This design was run with a modified .lib file in place of the original IHP SG13G2 PDK's. Gate delays, capacitances and power were changed (see the excerpt below), so these are not the results of the original IHP SG13G2. The PDK's .lef, .gds and wire RC files are unchanged.

`src/rtl/uart_rx_arb.sv`:
```
// Round-robin merge of N UART rx frame streams onto one AXIS output tagged with source index; UART_RX_ARB_STATS_EN adds per-port grant counters.
// Latency: one cycle from input handshake to output valid; one frame per cycle sustained.
// Backpressure: while the output register is full and m_axis_tready is low, every s_axis_tready is held low.
module uart_rx_arb #(
  parameter int N_PORTS     = 4,
  parameter int FRAME_WIDTH = 64,
  parameter int DEST_WIDTH  = 2
) (
  input  logic                           clk,
  input  logic                           rst,
  input  logic [N_PORTS*FRAME_WIDTH-1:0] s_axis_tdata,
  input  logic [N_PORTS-1:0]             s_axis_tvalid,
  output logic [N_PORTS-1:0]             s_axis_tready,
  output logic [FRAME_WIDTH-1:0]         m_axis_tdata,
  output logic [DEST_WIDTH-1:0]          m_axis_tdest,
  output logic                           m_axis_tvalid,
  input  logic                           m_axis_tready
`ifdef UART_RX_ARB_STATS_EN
  ,
  output logic [N_PORTS*16-1:0]          grant_count
`endif
);

  typedef enum logic {EMPTY, FULL} state_t;

  localparam logic [DEST_WIDTH:0] NP = (DEST_WIDTH+1)'(N_PORTS);

  state_t                  state, state_nxt;
  logic [DEST_WIDTH-1:0]   last_grant;
  logic [DEST_WIDTH:0]     start, off, sum;
  logic [N_PORTS-1:0]      rot;
  logic                    grant_vld, load_ok, do_grant;
  logic [DEST_WIDTH-1:0]   grant_idx;
  logic [FRAME_WIDTH-1:0]  frames [N_PORTS];

  // Rotate valids so bit 0 is the port just after last_grant; the lowest set bit wins.
  assign start = {1'b0, last_grant} + (DEST_WIDTH+1)'(1);

  always_comb begin
    rot       = N_PORTS'({s_axis_tvalid, s_axis_tvalid} >> start);
    grant_vld = 1'b0;
    off       = '0;
    for (int k = N_PORTS-1; k >= 0; k--) begin
      if (rot[k]) begin
        grant_vld = 1'b1;
        off       = (DEST_WIDTH+1)'(k);
      end
    end
    sum       = start + off;
    grant_idx = (sum >= NP) ? DEST_WIDTH'(sum - NP) : DEST_WIDTH'(sum);
  end

  always_comb begin
    for (int i = 0; i < N_PORTS; i++) begin
      frames[i] = s_axis_tdata[i*FRAME_WIDTH +: FRAME_WIDTH];
    end
  end

  assign load_ok       = (state == EMPTY) || m_axis_tready;
  assign do_grant      = load_ok && grant_vld && !rst;
  assign s_axis_tready = do_grant ? (N_PORTS'(1) << grant_idx) : '0;
  assign m_axis_tvalid = (state == FULL);

  always_ff @(posedge clk) begin
    if (rst) state <= EMPTY;
    else     state <= state_nxt;
  end

  always_comb begin
    state_nxt = state;
    case (state)
      EMPTY: if (do_grant) state_nxt = FULL;
      FULL:  if (m_axis_tready && !do_grant) state_nxt = EMPTY;
      default: state_nxt = EMPTY;
    endcase
  end

  always_ff @(posedge clk) begin
    if (rst) begin
      m_axis_tdata <= '0;
      m_axis_tdest <= '0;
      last_grant   <= DEST_WIDTH'(N_PORTS-1);
    end else if (do_grant) begin
      m_axis_tdata <= frames[grant_idx];
      m_axis_tdest <= grant_idx;
      last_grant   <= grant_idx;
    end
  end

`ifdef UART_RX_ARB_STATS_EN
  logic [N_PORTS-1:0][15:0] cnt;

  always_ff @(posedge clk) begin
    if (rst) begin
      cnt <= '0;
    end else begin
      for (int i = 0; i < N_PORTS; i++) begin
        if (s_axis_tready[i]) cnt[i] <= cnt[i] + 16'd1;
      end
    end
  end

  assign grant_count = cnt;
`endif

endmodule

```
`config.mk`:
```
export PLATFORM = ihp-sg13g2
export DESIGN_NAME = uart_rx_arb
export DESIGN_NICKNAME = d
export VERILOG_FILES = /design/src/rtl/uart_rx_arb.sv
export SDC_FILE = /design/constraint.sdc
export NUM_CORES = 1
export LEC_CHECK = 0
export BUFFER_PORTS_ARGS = -buffer_cell sg13g2_buf_2
export CAP_MARGIN = 5
export CORE_MARGIN = 25
export CORE_UTILIZATION = 45
export CTS_BUF_LIST = sg13g2_buf_4 sg13g2_buf_8 sg13g2_buf_16
export DETAILED_ROUTE_END_ITERATION = 16
export LIB_FILES = /design/modified/sg13g2_stdcell_typ_1p20V_25C.lib
export MAX_ROUTING_LAYER = Metal4
export PLACE_DENSITY_LB_ADDON = 0.05
export SYNTH_ARGS = -nofsm -noshare
export SYNTH_HDL_FRONTEND = slang
export SYNTH_SLANG_ARGS = --single-unit
```
`constraint.sdc`:
```
create_clock -name clk -period 0.9 [get_ports clk]
set_input_delay 0.045 -clock clk [delete_from_list [all_inputs] [get_ports clk]]
set_output_delay 0.045 -clock clk [all_outputs]
set_load 0.01 [all_outputs]
```
`ihp-sg13g2_excerpts/config.mk`:
```
# Excerpt of ihp-sg13g2/config.mk
# The design's config.mk overrides what is set with ?=.
export DONT_USE_CELLS += \
sg13g2_lgcp_1 \
sg13g2_sighold \
sg13g2_slgcp_1 \
sg13g2_dfrbp_2
export CORE_MARGIN ?= 17.5
export PLACE_DENSITY ?= 0.65
export MIN_ROUTING_LAYER    ?= Metal2
export MAX_ROUTING_LAYER    ?= Metal5
```
`ihp-sg13g2_excerpts/tech.lef`:
```
# Excerpt of ihp-sg13g2/lef/sg13g2_tech.lef
LAYER Metal2
  TYPE ROUTING ;
  DIRECTION VERTICAL ;
  PITCH 0.48 ;
  WIDTH 0.20 ;
END Metal2
LAYER Metal3
  TYPE ROUTING ;
  DIRECTION HORIZONTAL ;
  PITCH 0.42 ;
  WIDTH 0.20 ;
END Metal3
LAYER Metal4
  TYPE ROUTING ;
  DIRECTION VERTICAL ;
  PITCH 0.48 ;
  WIDTH 0.20 ;
END Metal4
LAYER Metal5
  TYPE ROUTING ;
  DIRECTION HORIZONTAL ;
  PITCH 0.42 ;
  WIDTH 0.20 ;
END Metal5
# Excerpt of ihp-sg13g2/lef/sg13g2_stdcell.lef
SITE CoreSite
  CLASS CORE ;
  SIZE 0.48 BY 3.78 ;
END CoreSite
```
`ihp-sg13g2_excerpts/setRC.tcl`:
```
# Excerpt of ihp-sg13g2/setRC.tcl
# kohm/um and pF/um, for estimates until the routed wires are extracted.
set_layer_rc -layer Metal2 -resistance 2.53519E-03 -capacitance 1.69121E-04
set_layer_rc -layer Metal3 -resistance 1.54329E-03 -capacitance 1.82832E-04
set_layer_rc -layer Metal4 -resistance 6.31424E-04 -capacitance 1.66454E-04
set_layer_rc -layer Metal5 -resistance 6.84051E-04 -capacitance 8.57431E-05
set_wire_rc -signal -resistance 2.07259E-03 -capacitance 1.73072E-04
set_wire_rc -clock -resistance 2.48603E-03 -capacitance 1.44812E-04
```
`ihp-sg13g2_excerpts/modified/cells.lib`:
```
/* Modified .lib (not the original IHP SG13G2 values) */
/* Excerpt of the modified library that the flow read. Cells: for some kinds of gate, the type with
   the most instances after synthesis (run 1). Some cells of the worst setup path after synthesis
   (run 1) are included. Some of that path's arcs have their delay table, with only the index points
   near the path's slews and loads. Where several tables fit an arc's edges, the slowest sets its
   delay; tables that set no delay on this path are left out. Further tables are examples, with
   their first few index points only. Everything else is left out. */
/* /design/modified/sg13g2_stdcell_typ_1p20V_25C.lib (modified) */
library (sg13g2_stdcell_typ_1p20V_25C) {
  delay_model : table_lookup;
  capacitive_load_unit (1,pf);
  leakage_power_unit : "1pW";
  time_unit : "1ns";
  voltage_unit : "1V";
  nom_voltage : 1.2;
  power_lut_template (POWER_7x7ds1) {
    variable_1 : input_transition_time;
    variable_2 : total_output_net_capacitance;
  }
  lu_table_template (TIMING_DELAY_7x7ds1) {
    variable_1 : input_net_transition;
    variable_2 : total_output_net_capacitance;
  }
  power_lut_template (passive_POWER_7x1ds1) {
    variable_1 : input_transition_time;
  }
  cell (sg13g2_a221oi_1) {
    area : 14.5152;
    cell_leakage_power : 91.5565;
    pin (Y) {
      direction : "output";
      function : "!((A1*A2)+(B1*B2)+C1)";
      timing () {
        related_pin : "C1";
        timing_sense : negative_unate;
        timing_type : combinational;
        when : "(!A1 * !A2 * B1 * !B2)";
        cell_fall (TIMING_DELAY_7x7ds1) {
          index_1 ("0.0186, 0.0966");
          index_2 ("0.001, 0.0234");
          values ( \
            "0.0176163, 0.0536614", \
            "0.0351723, 0.0862694" \
          );
        }
      }
      internal_power () {
        related_pin : "C1";
        rise_power (POWER_7x7ds1) {
          index_1 ("0.0186, 0.0966, 0.174");
          index_2 ("0.001, 0.0234");
          values ( \
            "0.0040976, 0.00444115", \
            "0.00394006, 0.00417839", \
            "0.00408805, 0.00418383" \
          );
        }
      }
    }
    pin (A1) {
      direction : "input";
      capacitance : 0.00329287;
    }
    pin (A2) {
      direction : "input";
      capacitance : 0.00333274;
    }
    pin (B1) {
      direction : "input";
      capacitance : 0.00324623;
    }
    pin (B2) {
      direction : "input";
      capacitance : 0.00335285;
    }
    pin (C1) {
      direction : "input";
      capacitance : 0.00317005;
    }
  }
  cell (sg13g2_and2_1) {
    area : 9.072;
    cell_leakage_power : 66.0528;
    pin (X) {
      direction : "output";
      function : "(A*B)";
      timing () {
        related_pin : "B";
        timing_sense : positive_unate;
        timing_type : combinational;
        cell_rise (TIMING_DELAY_7x7ds1) {
          index_1 ("0.0186, 0.0966");
          index_2 ("0.001, 0.0234");
          values ( \
            "0.0510224, 0.100589", \
            "0.073283, 0.123418" \
          );
        }
      }
      internal_power () {
        related_pin : "B";
        rise_power (POWER_7x7ds1) {
          index_1 ("0.0186, 0.0966");
          index_2 ("0.001, 0.0234, 0.039");
          values ( \
            "0.00635702, 0.00668444, 0.00668635", \
            "0.00615646, 0.00644956, 0.00652793" \
          );
        }
      }
    }
    pin (A) {
      direction : "input";
      capacitance : 0.00246628;
    }
    pin (B) {
      direction : "input";
      capacitance : 0.00246004;
    }
  }
  cell (sg13g2_buf_2) {
    area : 9.072;
    cell_leakage_power : 141.605;
    pin (X) {
      direction : "output";
      function : "A";
    }
    pin (A) {
      direction : "input";
      capacitance : 0.00267165;
    }
  }
  cell (sg13g2_buf_8) {
    area : 23.5872;
    pin (X) {
      direction : "output";
      function : "A";
      timing () {
        related_pin : "A";
        timing_sense : positive_unate;
        timing_type : combinational;
        cell_rise (TIMING_DELAY_7x7ds1) {
          index_1 ("0.0186, 0.0966, 0.174");
          index_2 ("0.001, 0.1872, 0.312");
          values ( \
            "0.0368745, 0.0849493, 0.113901", \
            "0.0618278, 0.110679, 0.139533", \
            "0.0780622, 0.128209, 0.157001" \
          );
        }
      }
    }
    pin (A) {
      direction : "input";
      capacitance : 0.0087371;
    }
  }
  cell (sg13g2_dfrbpq_1) {
    area : 48.9888;
    cell_leakage_power : 265.468;
    pin (Q) {
      direction : "output";
      function : "IQ";
      timing () {
        related_pin : "CLK";
        timing_sense : non_unate;
        timing_type : rising_edge;
        cell_fall (TIMING_DELAY_7x7ds1) {
          index_1 ("0.0186, 0.0966, 0.174");
          index_2 ("0.001, 0.0234");
          values ( \
            "0.129599, 0.175659", \
            "0.161191, 0.207357", \
            "0.182429, 0.22857" \
          );
        }
      }
    }
    pin (CLK) {
      direction : "input";
      capacitance : 0.00268659;
      internal_power () {
        rise_power (passive_POWER_7x1ds1) {
          index_1 ("0.0186, 0.0966, 0.174");
          values ( \
            "0.00972118, 0.00938124, 0.00940447" \
          );
        }
      }
    }
    pin (D) {
      direction : "input";
      capacitance : 0.00137703;
    }
    pin (RESET_B) {
      direction : "input";
      capacitance : 0.00493406;
    }
    ff (IQ,IQN) {
      clear : "RESET_B'";
      clocked_on : "CLK";
      next_state : "D";
    }
  }
  cell (sg13g2_inv_1) {
    area : 5.4432;
    cell_leakage_power : 26.4613;
    pin (Y) {
      direction : "output";
      function : "!(A)";
      timing () {
        related_pin : "A";
        timing_sense : negative_unate;
        timing_type : combinational;
        cell_rise (TIMING_DELAY_7x7ds1) {
          index_1 ("0.0186, 0.0966, 0.174");
          index_2 ("0.001, 0.0234");
          values ( \
            "0.01748, 0.0721624", \
            "0.0338584, 0.108272", \
            "0.0420404, 0.136876" \
          );
        }
      }
    }
    pin (A) {
      direction : "input";
      capacitance : 0.0026954;
    }
  }
  cell (sg13g2_nand2_1) {
    area : 7.2576;
    cell_leakage_power : 62.5591;
    pin (Y) {
      direction : "output";
      function : "!(A*B)";
      timing () {
        related_pin : "A";
        timing_sense : negative_unate;
        timing_type : combinational;
        cell_rise (TIMING_DELAY_7x7ds1) {
          index_1 ("0.0186, 0.0966, 0.174");
          index_2 ("0.001, 0.0234, 0.039");
          values ( \
            "0.0179472, 0.0686196, 0.102776", \
            "0.0345274, 0.102315, 0.13769", \
            "0.0428016, 0.129013, 0.168613" \
          );
        }
      }
    }
    pin (A) {
      direction : "input";
      capacitance : 0.00291479;
    }
    pin (B) {
      direction : "input";
      capacitance : 0.0030079;
    }
  }
  cell (sg13g2_nor2_1) {
    area : 7.2576;
    cell_leakage_power : 44.7787;
    pin (Y) {
      direction : "output";
      function : "!(A+B)";
    }
    pin (A) {
      direction : "input";
      capacitance : 0.00258458;
    }
    pin (B) {
      direction : "input";
      capacitance : 0.0024812;
    }
  }
  cell (sg13g2_nor2b_1) {
    area : 9.072;
    pin (Y) {
      direction : "output";
      function : "!(A+!B_N)";
      timing () {
        related_pin : "B_N";
        timing_sense : positive_unate;
        timing_type : combinational;
        cell_fall (TIMING_DELAY_7x7ds1) {
          index_1 ("0.0186, 0.0966, 0.174");
          index_2 ("0.001, 0.0234");
          values ( \
            "0.0383037, 0.0733974", \
            "0.0600105, 0.0958717", \
            "0.0734851, 0.109984" \
          );
        }
      }
    }
    pin (A) {
      direction : "input";
      capacitance : 0.00248496;
    }
    pin (B_N) {
      direction : "input";
      capacitance : 0.00192604;
    }
  }
  cell (sg13g2_o21ai_1) {
    area : 9.072;
    cell_leakage_power : 112.71;
    pin (Y) {
      direction : "output";
      function : "!((A1+A2)*B1)";
      timing () {
        related_pin : "B1";
        timing_sense : negative_unate;
        timing_type : combinational;
        when : "(!A1 * A2)";
        cell_rise (TIMING_DELAY_7x7ds1) {
          index_1 ("0.0186, 0.0966");
          index_2 ("0.001, 0.0234, 0.039");
          values ( \
            "0.0238523, 0.0945153, 0.142097", \
            "0.0454927, 0.134003, 0.18262" \
          );
        }
      }
    }
    pin (A1) {
      direction : "input";
      capacitance : 0.0032704;
    }
    pin (A2) {
      direction : "input";
      capacitance : 0.00324038;
    }
    pin (B1) {
      direction : "input";
      capacitance : 0.00311334;
    }
  }
  cell (sg13g2_or2_1) {
    area : 9.072;
    cell_leakage_power : 57.4475;
    pin (X) {
      direction : "output";
      function : "(A+B)";
    }
    pin (A) {
      direction : "input";
      capacitance : 0.00269094;
    }
    pin (B) {
      direction : "input";
      capacitance : 0.00250386;
    }
  }
  cell (sg13g2_or3_2) {
    area : 14.5152;
    pin (X) {
      direction : "output";
      function : "(A+B+C)";
      timing () {
        related_pin : "C";
        timing_sense : positive_unate;
        timing_type : combinational;
        cell_fall (TIMING_DELAY_7x7ds1) {
          index_1 ("0.0186, 0.0966");
          index_2 ("0.001, 0.0468, 0.078");
          values ( \
            "0.129492, 0.209666, 0.245779", \
            "0.155695, 0.2357, 0.272108" \
          );
        }
      }
    }
    pin (A) {
      direction : "input";
      capacitance : 0.0028184;
    }
    pin (B) {
      direction : "input";
      capacitance : 0.00274848;
    }
    pin (C) {
      direction : "input";
      capacitance : 0.00261241;
    }
  }
  cell (sg13g2_tiehi) {
    area : 7.2576;
    cell_leakage_power : 40.0656;
    pin (L_HI) {
      direction : "output";
      function : "1";
    }
  }
  cell (sg13g2_xnor2_1) {
    area : 14.5152;
    cell_leakage_power : 97.3835;
    pin (Y) {
      direction : "output";
      function : "!(A^B)";
      timing () {
        related_pin : "A";
        timing_sense : non_unate;
        timing_type : combinational;
        cell_rise (TIMING_DELAY_7x7ds1) {
          index_1 ("0.0186, 0.0966");
          index_2 ("0.001, 0.0234");
          values ( \
            "0.0456927, 0.156589", \
            "0.0688278, 0.18361" \
          );
        }
      }
    }
    pin (A) {
      direction : "input";
      capacitance : 0.00522826;
    }
    pin (B) {
      direction : "input";
      capacitance : 0.00473213;
    }
  }
}
```
The following results are with the modified .lib, not the original.
# ---- Cells and area after synthesis (run 1), for the excerpt's cell types
# cell count total_area_um2
set synth_cell_usage {}
lappend synth_cell_usage {and2_1 128 1161.2}
lappend synth_cell_usage {o21ai_1 71 644.1}
lappend synth_cell_usage {dfrbpq_1 69 3380.2}
lappend synth_cell_usage {a221oi_1 67 972.5}
lappend synth_cell_usage {buf_2 24 217.7}
lappend synth_cell_usage {buf_8 15 353.8}
lappend synth_cell_usage {nor2_1 13 94.3}
lappend synth_cell_usage {inv_1 5 27.2}
lappend synth_cell_usage {nor2b_1 4 36.3}
lappend synth_cell_usage {or2_1 2 18.1}
lappend synth_cell_usage {nand2_1 2 14.5}
lappend synth_cell_usage {or3_2 1 14.5}
lappend synth_cell_usage {xnor2_1 1 14.5}
lappend synth_cell_usage {tiehi 1 7.3}
lappend synth_cell_usage {{types not in the excerpt (12)} 106 1093.5}
lappend synth_cell_usage {{all cells} 509 8049.9}

# ---- Cell delays on the worst setup path before layout (run 1)
# OpenSTA, ideal clock, no wires.
dict set report synth_path_start {
  path_type {register -> register}
  launch_clock_arrival_ns 0.0000
}
# cell arc edge_in_out in_slew_ns load_pF arc_delay_ns t_out_ns
set synth_path_arcs {}
lappend synth_path_arcs {dfrbpq_1 {CLK -> Q} {rise -> fall} 0.0000 0.0119 0.1445 0.1445}
lappend synth_path_arcs {nor2b_1 {B_N -> Y} {fall -> fall} 0.0384 0.0125 0.0619 0.2064}
lappend synth_path_arcs {or3_2 {C -> X} {fall -> fall} 0.0339 0.0166 0.1618 0.3682}
lappend synth_path_arcs {nor4_2 {A -> Y} {fall -> rise} 0.0547 0.0116 0.1213 0.4896}
lappend synth_path_arcs {buf_8 {A -> X} {rise -> rise} 0.1034 0.0570 0.0780 0.5676}
lappend synth_path_arcs {buf_8 {A -> X} {rise -> rise} 0.0295 0.0251 0.0466 0.6141}
lappend synth_path_arcs {and2_1 {B -> X} {rise -> rise} 0.0175 0.0033 0.0557 0.6698}
lappend synth_path_arcs {a221oi_1 {C1 -> Y} {rise -> fall} 0.0198 0.0030 0.0212 0.6910}
lappend synth_path_arcs {o21ai_1 {B1 -> Y} {fall -> rise} 0.0455 0.0014 0.0326 0.7236}
dict set report synth_capture {
  arrival_time_ns 0.7236
  required_ns 0.7946
  slack_ns 0.0711
}

The following results are with the modified .lib, not the original.
==> flow_metrics.tcl, run 1 <==
set metrics [dict create \
    status "stopped before the end" \
    stop_stage "global routing" \
    error_line "[ERROR DPL-0038] Utilization greater than 100%, impossible to legalize" \
    ys_seq_area_share_pct 41.99 \
    clockBufferDepth 2 \
    ys_top_cells_by_area "dfrbpq_1 42%, and2_1 14%, a221oi_1 12%, a22oi_1 8.6%, o21ai_1 8.0%" \
    gp_congestion 0.8074 \
    place.port_buffers 333 \
    clkSinkCount 69 \
    syn_avg_cell_area_um2 15.82 \
    rows 35 \
    yosysWarnings 1 \
    cts_buffers 17 \
    yosysTopAreaCellShare_pct 41.99 \
    netlist_area_um2 8052 \
    postGrtWorstEndpoint "m_axis_tdata[18]$_SDFFE_PP0P_/D" \
    synth-seq-cells 69 \
    grt_max_degree 17 \
    clock-root-buffer "buf_4" \
    htree_levels 4 \
    synth_top_area_cell "dfrbpq_1" \
    dp_hpwl_um 26310 \
    ys_types 26 \
    pin_count 334 \
    worst-ep-kind "register input" \
    synth_cells 509 \
    start_util_pct 45.78 \
    die_w_um 183.8 \
    die_y_um 183.8 \
]
==> metrics by stage <==
step	util, %	instance area, um2	hold WS, ps	cells	worst slack (ps)
after CTS	92.52	16280	-51.09	1185	-111.2
after detailed placement	66.98	11780	198.0	940	-55.07
after global placement	66.98	11780	194.7	940	3.104
after floorplan	-	8546	153.9	577	71.09
==> kinds of logic after synthesis <==
family                 count (synthesis)  synth area share (%)
AO/OA/AOI/OAI                        209                 29.56
XOR/XNOR                               1                0.1803
buffers and inverters                 65                 9.512
flip-flops                            69                 41.99
other                                  1               0.09016
AND/OR/NAND/NOR                      164                 18.66
==> what timing repair did <==
item / 4_1_cts
endpoints found under the setup margin: 54
setup buffers: 21
hold buffers: 198
resized for setup: 47
hold endpoints to repair: 66
pin swaps: 7
==> cells in the mapped netlist <==
| library cell | n |
|---|---|
| inv_1 | 5 |
| nand3b_1 | 1 |
| buf_4 | 2 |
| a221oi_1 | 67 |
| xnor2_1 | 1 |
| buf_8 | 15 |
| a22oi_1 | 64 |
| dfrbpq_1 | 69 |
| nor3_1 | 6 |
| tiehi | 1 |
| buf_2 | 24 |
| a21oi_1 | 6 |
| and2_1 | 128 |
| nor2b_1 | 4 |
| a21oi_2 | 1 |
| or3_2 | 1 |
| or2_1 | 2 |
| nand3_1 | 1 |
| buf_1 | 19 |
| or3_1 | 1 |
| nand2_1 | 2 |
| nor4_2 | 2 |
| nor4_1 | 2 |
| nand2b_1 | 1 |
| o21ai_1 | 71 |
| nor2_1 | 13 |
==> run 2, diff against run 1 <==
Settings changed: CORE_UTILIZATION 45 to 40, CTS_BUF_LIST sg13g2_buf_4 sg13g2_buf_8 sg13g2_buf_16 to unset, MAX_ROUTING_LAYER Metal4 to unset, PLACE_DENSITY_LB_ADDON 0.05 to 0.15.
The following results are with the modified .lib, not the original.
==> run 2 against run 1 <==
Compared with the run above:
- the flow now finishes, with violations (fanout limit, setup timing)
- synthesized cell count unchanged
- synthesized area unchanged
==> flow_metrics.tcl, run 2 <==
set metrics [dict create \
    status "finished, violations left" \
    violations "fanout limit, setup timing" \
    drv_slew 0 \
    dp_hpwl_um 26690 \
    ys_seq_area_share_pct 41.99 \
    ir_drop_uv 7059 \
    r2r-start "m_axis_tvalid" \
    place.port_buffers 333 \
    start_kind "input pin" \
    fin_area_um2 13620 \
    n_tap_cell 0 \
    worst_r2r_path_depth 8 \
    yosysMostFrequentCell "and2_1" \
    synth-seq-cells 69 \
    cp.arrival_ps 1000 \
    fmax_ghz 1.079 \
    die_y_um 191.9 \
    rr_endpoint "m_axis_tdata[45]" \
    htree_levels 4 \
    synth_top_area_cell "dfrbpq_1" \
    end_kind "flip-flop" \
    rows 37 \
    fp.coreArea_um2 19740 \
    synth_common_cells "128 x and2_1, 71 x o21ai_1, 69 x dfrbpq_1" \
    crit_path_max_fanout 8 \
    fin_ws_ps -26.99 \
    drv_cap 0 \
    mostFrequentLayoutCell "buf_2" \
    power.total_w 0.01058 \
    largest_register_ffs 64 \
    wl_um 32780 \
    cp.required_ps 970 \
    worst-setup-path-type "in2reg" \
    post_drt_via_cell_ratio 5.638 \
    grt_pass1_vias 5952 \
    pin_count 334 \
    cellLeakagePower_nw 349.9 \
    ys_types 26 \
    drtIter0Drc 408 \
    hp-start "s_axis_tdata[11]" \
    cts_tree "built" \
    pre_cts_ws_ps -79.82 \
    drv_fanout 1 \
    slew_headroom_pct 94.40 \
    die_w_um 191.9 \
    ys_top_cells_by_area "dfrbpq_1 42%, and2_1 14%, a221oi_1 12%, a22oi_1 8.6%, o21ai_1 8.0%" \
    track_usage_pct 11.45 \
    yosysWarnings 1 \
    top_regs "m_axis_tdata: 64 flops, last_grant: 2 flops, m_axis_tdest: 2 flops" \
    p_per_area_nw_per_um2 776.7 \
    cts_buffers 17 \
    hold_depth 3 \
    clk_pin_slew_ps 20 \
    clockBufferDepth 2 \
    netlist_area_um2 8052 \
    multi_input_area_um2 3914 \
    drcViolationCount 0 \
    synthFlopType "dfrbpq_1" \
    hold_slack_ps 12.30 \
    synth_cells 509 \
    fillers 975 \
    min_period_ps 927.0 \
    grt_max_degree 17 \
    grt_setup_unrepaired "yes" \
    r2r_slack_ps -30 \
    finalSetupTns_ps -166.4 \
    tightest_slew_ps 140.5 \
    drtAntennaViolNets 0 \
    seq_area_um2 3384 \
    overflow 0 \
    hold_path_class "in2reg" \
    drive_above_1_share_pct 40.79 \
    min_to "m_axis_tdata[11]" \
    nets 1286 \
    largest-register "m_axis_tdata" \
    yosysTopAreaCellShare_pct 41.99 \
    finalClockSkew_ps 6.495 \
    start_util_pct 40.80 \
    clock_latency_ps 190 \
    final_cell_mix "359 x buf_2, 128 x and2_1, 71 x o21ai_1" \
    clkSinkCount 69 \
    clock-root-buffer "buf_8" \
    vias 5818 \
    grt_first_pass_wirelength_um 45450 \
    dieArea_um2 36820 \
    antenna_cells 0 \
    setup_violations 13 \
    syn_to_final_growth_pct 69.13 \
    hold_viol_final 0 \
    drt_pass1_iterations 5 \
    syn_avg_cell_area_um2 15.82 \
    fin_crit_sh_pct 103.0 \
    grt_antenna_before_repair 0 \
    post_drt_wl_per_cell_um 31.76 \
    placed_area_um2 11810 \
    gp_congestion 0.6409 \
]
## run 2: cell counts after synthesis
No cell type changed its count.
## run 2: layout make-up
cell class / count / area share [%]
Inverter: 5 / 0.2132
Clock inverter: 11 / 0.4396
Timing Repair Buffer: 487 / 36.58
Clock buffer: 17 / 5.502
Tie cell: 69 / 3.677
Sequential cell: 69 / 24.85
Multi-Input combinational cell: 374 / 28.74
## run 2: cell families after synthesis
logic type / Yosys count / synth area share (%)
other: 1 / 0.09016
AOI/OAI and AO/OA: 209 / 29.56
buffers and inverters: 65 / 9.512
DFF: 69 / 41.99
xor gates and xnor gates: 1 / 0.1803
and+or+nand+nor: 164 / 18.66
## run 2: worst max-delay path by stage
stage	endpoint	slack, ps	start
final	m_axis_tdata[45]	-30	rst
after global routing	m_axis_tdata[62]	-80	last_grant[0]
after CTS	s_axis_tready[1]	-10	last_grant[0]
after detailed placement	m_axis_tdata[8]	-80	last_grant[0]
after global placement	m_axis_tdata[6]	-20	s_axis_tvalid[3]
after floorplan	m_axis_tdata[0]	70	m_axis_tvalid
## run 2: worst max-delay path: stages
cell and delay [ps]:
dlygate4sd3_1 240, buf_2 60, or3_2 180, nor4_2 130
buf_4 110, buf_2 70, and2_1 70, a221oi_1 20
o21ai_1 60
## run 2: power by group
part | total [W] | internal, W | switching [W]
clock | 0.00400 | 0.00286 | 0.00113
sequential | 0.00431 | 0.00415 | 0.000159
combinational | 0.00227 | 0.00122 | 0.00105
## run 2: metal layers
layer / track usage, % / vias up / routed length [um]
Metal5: 0 / - / 19
Metal4: 0.4391 / 6 / 1705
Metal3: 17.88 / 225 / 14480
Metal2: 28.74 / 2654 / 16570
Metal1: - / 2933 / -
## run 2: timing repair
item / CTS / global route
gates resized for setup: 33 / 18
hold buffers: 35 / 2
pin swaps: 11 / 21
setup buffers: 9 / 6
endpoints found under the setup margin: 59 / 68
endpoints found under the hold margin: 20 / 2
## run 2: through the flow
step | std cells | utilization, %
CTS | 1026 | 68.28
finish | 1032 | 69.00
global route | 1032 | 69.00
detailed placement | 954 | 59.85
global placement | 954 | 59.85
floorplan | 577 | -
Power figures use the tool's default switching activity.
==> run 3, diff against run 2 <==
Clock period 0.9 ns to 1 ns, I/O delays scaled along.
The following results are with the modified .lib, not the original.
==> run 3 against run 2 <==
Compared with the run above:
- the flow finishes with violations (fanout limit)
- final area shrank 6.9%
- sequential power decreased by 10%
- clock power is 11% lower
- via count fell by 4.6%
- routed wire length down 5.7%
- cell count fell by 5.2%
- worst hold slack improved by 6.7 ps
- critical path depth fell by 2
- clock skew is 3.6 ps lower
- combinational power shrank 18%
- first-iteration DRC count decreased by 22%
- register-to-register slack better by 80 ps
- critical path type is now reg2out
- critical endpoint is now s_axis_tready[0]
- largest cell class unchanged
- highest routed layer is now Metal4
==> flow_metrics.tcl, run 3 (synthesis gave the netlist of run 2 again) <==
set metrics [dict create \
    slew_headroom_pct 94.26 \
    grt_first_pass_wirelength_um 42960 \
    drv_slew 0 \
    wl_um 30910 \
    final_cell_mix "357 x buf_2, 128 x and2_1, 71 x o21ai_1" \
    hold_slack_ps 19.01 \
    gp_congestion 0.6430 \
    seq_area_um2 3384 \
    drtIter0Drc 318 \
    post_drt_via_cell_ratio 5.675 \
    clk_pin_slew_ps 20 \
    grt_use_metal3_pct 17.14 \
    drcViolationCount 0 \
    end_kind "primary output" \
    overflow 0 \
    track_usage_pct 10.76 \
    pin_count 334 \
    fmax_ghz 1.033 \
    place.port_buffers 333 \
    setup_violations 0 \
    cp.required_ps 950 \
    metal2_usage_pct 26.59 \
    drive_above_1_share_pct 41.10 \
    min_period_ps 968.3 \
    mostFrequentLayoutCell "buf_2" \
    n_tap_cell 0 \
    die_w_um 191.9 \
    cellLeakagePower_nw 373.0 \
    p_per_area_nw_per_um2 735.1 \
    largest_register_ffs 64 \
    top_regs "m_axis_tdata: 64 flops, last_grant: 2 flops, m_axis_tdest: 2 flops" \
    antenna_cells 0 \
    violations "fanout limit" \
    dp_hpwl_um 26500 \
    clockBufferDepth 2 \
    syn_to_final_growth_pct 57.41 \
    clock_latency_ps 180 \
    drtAntennaViolNets 0 \
    post_drt_wl_per_cell_um 31.61 \
    dieArea_um2 36820 \
    crit_path_max_fanout 7 \
    hold_viol_final 0 \
    largest-register "m_axis_tdata" \
    cts_buffers 17 \
    drv_fanout 1 \
    hold_path_class "in2reg" \
    utilization_pct 64.22 \
    htree_levels 4 \
    cts_tree "built" \
    busiest_layer "Metal2" \
    finalClockSkew_ps 2.899 \
    rows 37 \
    drv_cap 0 \
    start_kind "flip-flop" \
    tightest_slew_ps 144.0 \
    cp.arrival_ps 920 \
    start_util_pct 40.80 \
    drt_pass1_iterations 5 \
    grt_antenna_before_repair 0 \
    grt_pass1_vias 5685 \
    ir_drop_uv 18730 \
    vias 5550 \
    multi_input_area_um2 3925 \
    clock-root-buffer "buf_8" \
    fp.coreArea_um2 19740 \
    fillers 1032 \
    groute.layer.metal4.usage_pct 0.3781 \
    nets 1232 \
    fin_crit_sh_pct 96.83 \
    status "finished, violations left" \
    worst-setup-path-type "reg2out" \
    grt_max_degree 17 \
    clkSinkCount 69 \
    die_y_um 191.9 \
]
-- run 3: cell type report --
cell class                      instances  area share (%)
Clock buffer                           17           5.912
Clock inverter                         11          0.4724
Inverter                                5          0.2147
Multi-Input combinational cell        374           30.96
Sequential cell                        69           26.70
Tie cell                               69           3.951
Timing Repair Buffer                  433           31.79
-- run 3: critical path: stages, from the launching register on --
cell      delay, ps
dfrbpq_2        180
buf_8            60
nor2b_2          20
nand3b_1        100
a221oi_1        160
buf_4           120
buf_8            50
buf_2            50
-- run 3: path summary, 6_finish.rpt --
path,start,to,slack (ps),depth (start not counted)
hold / removal,s_axis_tdata[236],m_axis_tdata[44],20,3
setup reg to reg,last_grant[0],m_axis_tdata[27],50,8
setup / recovery,last_grant[0],s_axis_tready[0],30,7
hold reg to reg,m_axis_tdest[0],m_axis_tdest[0],270,2
-- run 3: per-layer routing --
metal	up-vias	wire length [um]
Metal2	2503	15530
Metal4	0	1386
Metal5	-	0
Metal1	2831	-
Metal3	216	14000
-- run 3: stage by stage --
step	TNS (ps)	cells	cell area (um2)	setup slack (ps)	total power [W]
3_3_place_gp	0	941	11650	50.33	0.005620
6_report	0	978	12680	31.69	0.009318
5_1_grt	-266.1	978	12680	-33.49	0.009676
3_5_place_dp	-216.6	941	11650	-37.46	0.005660
4_1_cts	0	972	12500	1.302	0.009311
2_1_floorplan	0	577	8546	171.1	0.004708
-- run 3: power breakdown --
part	switching, W	internal, W
sequential	0.000139	0.00373
combinational	0.000914	0.000952
clock	0.00100	0.00257
-- run 3: repair_timing --
| action | CTS | global route |
|---|---|---|
| cloned | 0 | 0 |
| setup buffers | 2 | 6 |
| pin swaps | 1 | 7 |
| hold endpoints to repair | 1 | 0 |
| endpoints found under the setup margin | 21 | 40 |
| hold buffers | 1 | 0 |
| resized for setup | 6 | 24 |
==> run 4, diff against run 3 <==
Settings changed: CTS_BUF_LIST set to sg13g2_buf_8.
The following results are with the modified .lib, not the original.
==> run 4 against run 3 <==
Compared with the run above:
- the flow still finishes with violations (fanout limit)
- critical path depth rose by 1
- worst hold slack improved by 40 ps
- largest cell class unchanged
- first-iteration DRC count rose by 18%
- setup slack improved by 4.4 ps
- sequential cell count did not move
- utilization fell by 2.0 points
- count of clock-buffer cells in the layout did not move
- die area did not move
- clock skew rose by 2.6 ps
- sequential power barely moved
- via count fell by 0.50%
- highest routed layer is now Metal5
- critical endpoint is now m_axis_tdata[42]
- routed wire length fell by 0.64%
==> flow_metrics.tcl, run 4 (synthesis gave the netlist of run 2 again) <==
set metrics [dict create \
    status "finished, violations left" \
    violations "fanout limit" \
    grt_max_degree 17 \
    cts_buffers 17 \
    nets 1231 \
    fin_ws_ps 36.07 \
    start_util_pct 40.80 \
    worst-setup-path-type "reg2reg" \
    vias 5522 \
    cts_tree "built" \
    groute.layer.metal4.usage_pct 0.2684 \
    htree_levels 4 \
    ir_drop_uv 29200 \
    pre_cts_ws_ps -37.46 \
    clkPwrFrac_pct 27.5 \
    instances_no_fill 977 \
    clkSinkCount 69 \
    clk_pin_slew_ps 20 \
    antenna_cells 0 \
    hold_viol_final 0 \
    cp.required_ps 1030 \
    metal2_usage_pct 26.56 \
    max_stage_delay_ps 180 \
    dp_hpwl_um 26500 \
    drv_fanout 1 \
    drv_slew 0 \
    fp.coreArea_um2 19740 \
    path_common_cell "a221oi_1" \
    die_w_um 191.9 \
    post_drt_via_cell_ratio 5.652 \
    min_period_ps 963.9 \
    crit_family "buffers and inverters" \
    dieArea_um2 36820 \
    place.port_buffers 333 \
    drv_cap 0 \
    fin_crit_sh_pct 96.39 \
    drive_above_1_share_pct 40.74 \
    die_y_um 191.9 \
    combinationalPowerShare_pct 23.3 \
    critPathSlowestCell "dfrbpq_2" \
    drcViolationCount 0 \
    fillers 1070 \
    cp.arrival_ps 1000 \
    cp_num_buf_inv 3 \
    fin_area_um2 12270 \
    top_regs "m_axis_tdata: 64 flops, last_grant: 2 flops, m_axis_tdest: 2 flops" \
    end_kind "flip-flop" \
    drtAntennaViolNets 0 \
    setup_violations 0 \
    crit_path_max_fanout 8 \
    swShare_pct 23.38 \
    largest-register "m_axis_tdata" \
    gp_congestion 0.6430 \
    clock-root-buffer "buf_8" \
    grt_antenna_before_repair 0 \
    crit_start "last_grant[0]" \
    post_drt_wl_per_cell_um 31.44 \
    cellLeakagePower_nw 379.7 \
    fmax_ghz 1.037 \
    track_usage_pct 10.72 \
    final_cell_mix "355 x buf_2, 128 x and2_1, 71 x o21ai_1" \
    grt_first_pass_wirelength_um 42770 \
    r2r-start "last_grant[0]" \
    n_tap_cell 0 \
    drtIter0Drc 375 \
    hp-start "s_axis_tdata[236]" \
    finalSetupTns_ps 0 \
    internal-power_w 0.006030 \
    hold_path_class "in2reg" \
    pin_count 334 \
    clockBufferDepth 2 \
    syn_to_final_growth_pct 52.43 \
    placed_area_um2 11650 \
    busiest_layer "Metal2" \
    dp_cells 941 \
    tightest_slew_ps 139.2 \
    power_frac_seq_pct 49.2 \
    wl_um 30710 \
    utilization_pct 62.19 \
    switchingPower_w 0.001840 \
    clock_latency_ps 140 \
    largest_register_ffs 64 \
    mostFrequentLayoutCell "buf_2" \
    grt_pass1_vias 5664 \
    p_per_area_nw_per_um2 641.2 \
    crit_chain "buf_8 -> nor2b_2 -> nand3b_1 -> a221oi_1 -> buf_2 -> buf_1 -> a221oi_1 -> o21ai_1" \
    drt_pass1_iterations 5 \
    overflow 0 \
    slew_headroom_pct 94.45 \
    finalClockSkew_ps 5.543 \
    grt_use_metal3_pct 17.12 \
    start_kind "flip-flop" \
    rows 37 \
]
-- run 4: worst register-to-register path, stage by stage (launching register included) --
cell and delay (ps):
dfrbpq_2 180, buf_8 60, nor2b_2 30, nand3b_1 90, a221oi_1 140, buf_2 100
buf_1 120, a221oi_1 90, o21ai_1 50
-- run 4: what timing repair did --
action | in CTS | in global routing
pin swaps | 2 | 5
resized for setup | 3 | 17
endpoints found under the setup margin | 21 | 51
hold buffers | 0 | 1
setup buffers | 1 | 6
endpoints found under the hold margin | 0 | 1
-- run 4: path summary, 6_finish.rpt --
path	endpoint	slack, ps	depth (start not counted)
setup / recovery	m_axis_tdata[42]	40	8
setup reg to reg	m_axis_tdata[42]	40	8
hold / removal	m_axis_tdata[44]	60	3
hold reg to reg	m_axis_tdest[0]	270	2
-- run 4: cell type report --
cell class	instances	area (um2)	share of cell area (%)
Timing Repair Buffer	432	3984	32.46
Sequential cell	69	3384	27.57
Inverter	5	27.22	0.2217
Clock buffer	17	401.0	3.267
Clock inverter	11	59.88	0.4878
Multi-Input combinational cell	374	3917	31.91
Tie cell	69	500.8	4.080
-- run 4: power groups by stage --
stage                     Combinational, W  Sequential (W)  Clock (W)
final                              0.00183         0.00387    0.00217
after global routing               0.00199         0.00390    0.00233
after CTS                          0.00178         0.00387    0.00222
after detailed placement           0.00177         0.00389          0
after global placement             0.00174         0.00388          0
after floorplan                   0.000777         0.00393          0
-- run 4: through the flow --
step | total power, W | hold WS [ps]
final | 0.007871 | 59.01
after global routing | 0.008225 | 34.33
after CTS | 0.007879 | 6.827
after detailed placement | 0.005660 | 165.6
after global placement | 0.005620 | 164.1
after floorplan | 0.004708 | 158.9
-- run 4: routing by layer --
layer / routed length [um] / vias to the layer above
Metal4: 1253 / 4
Metal3: 13900 / 173
Metal1: - / 2822
Metal5: 24 / -
Metal2: 15530 / 2523
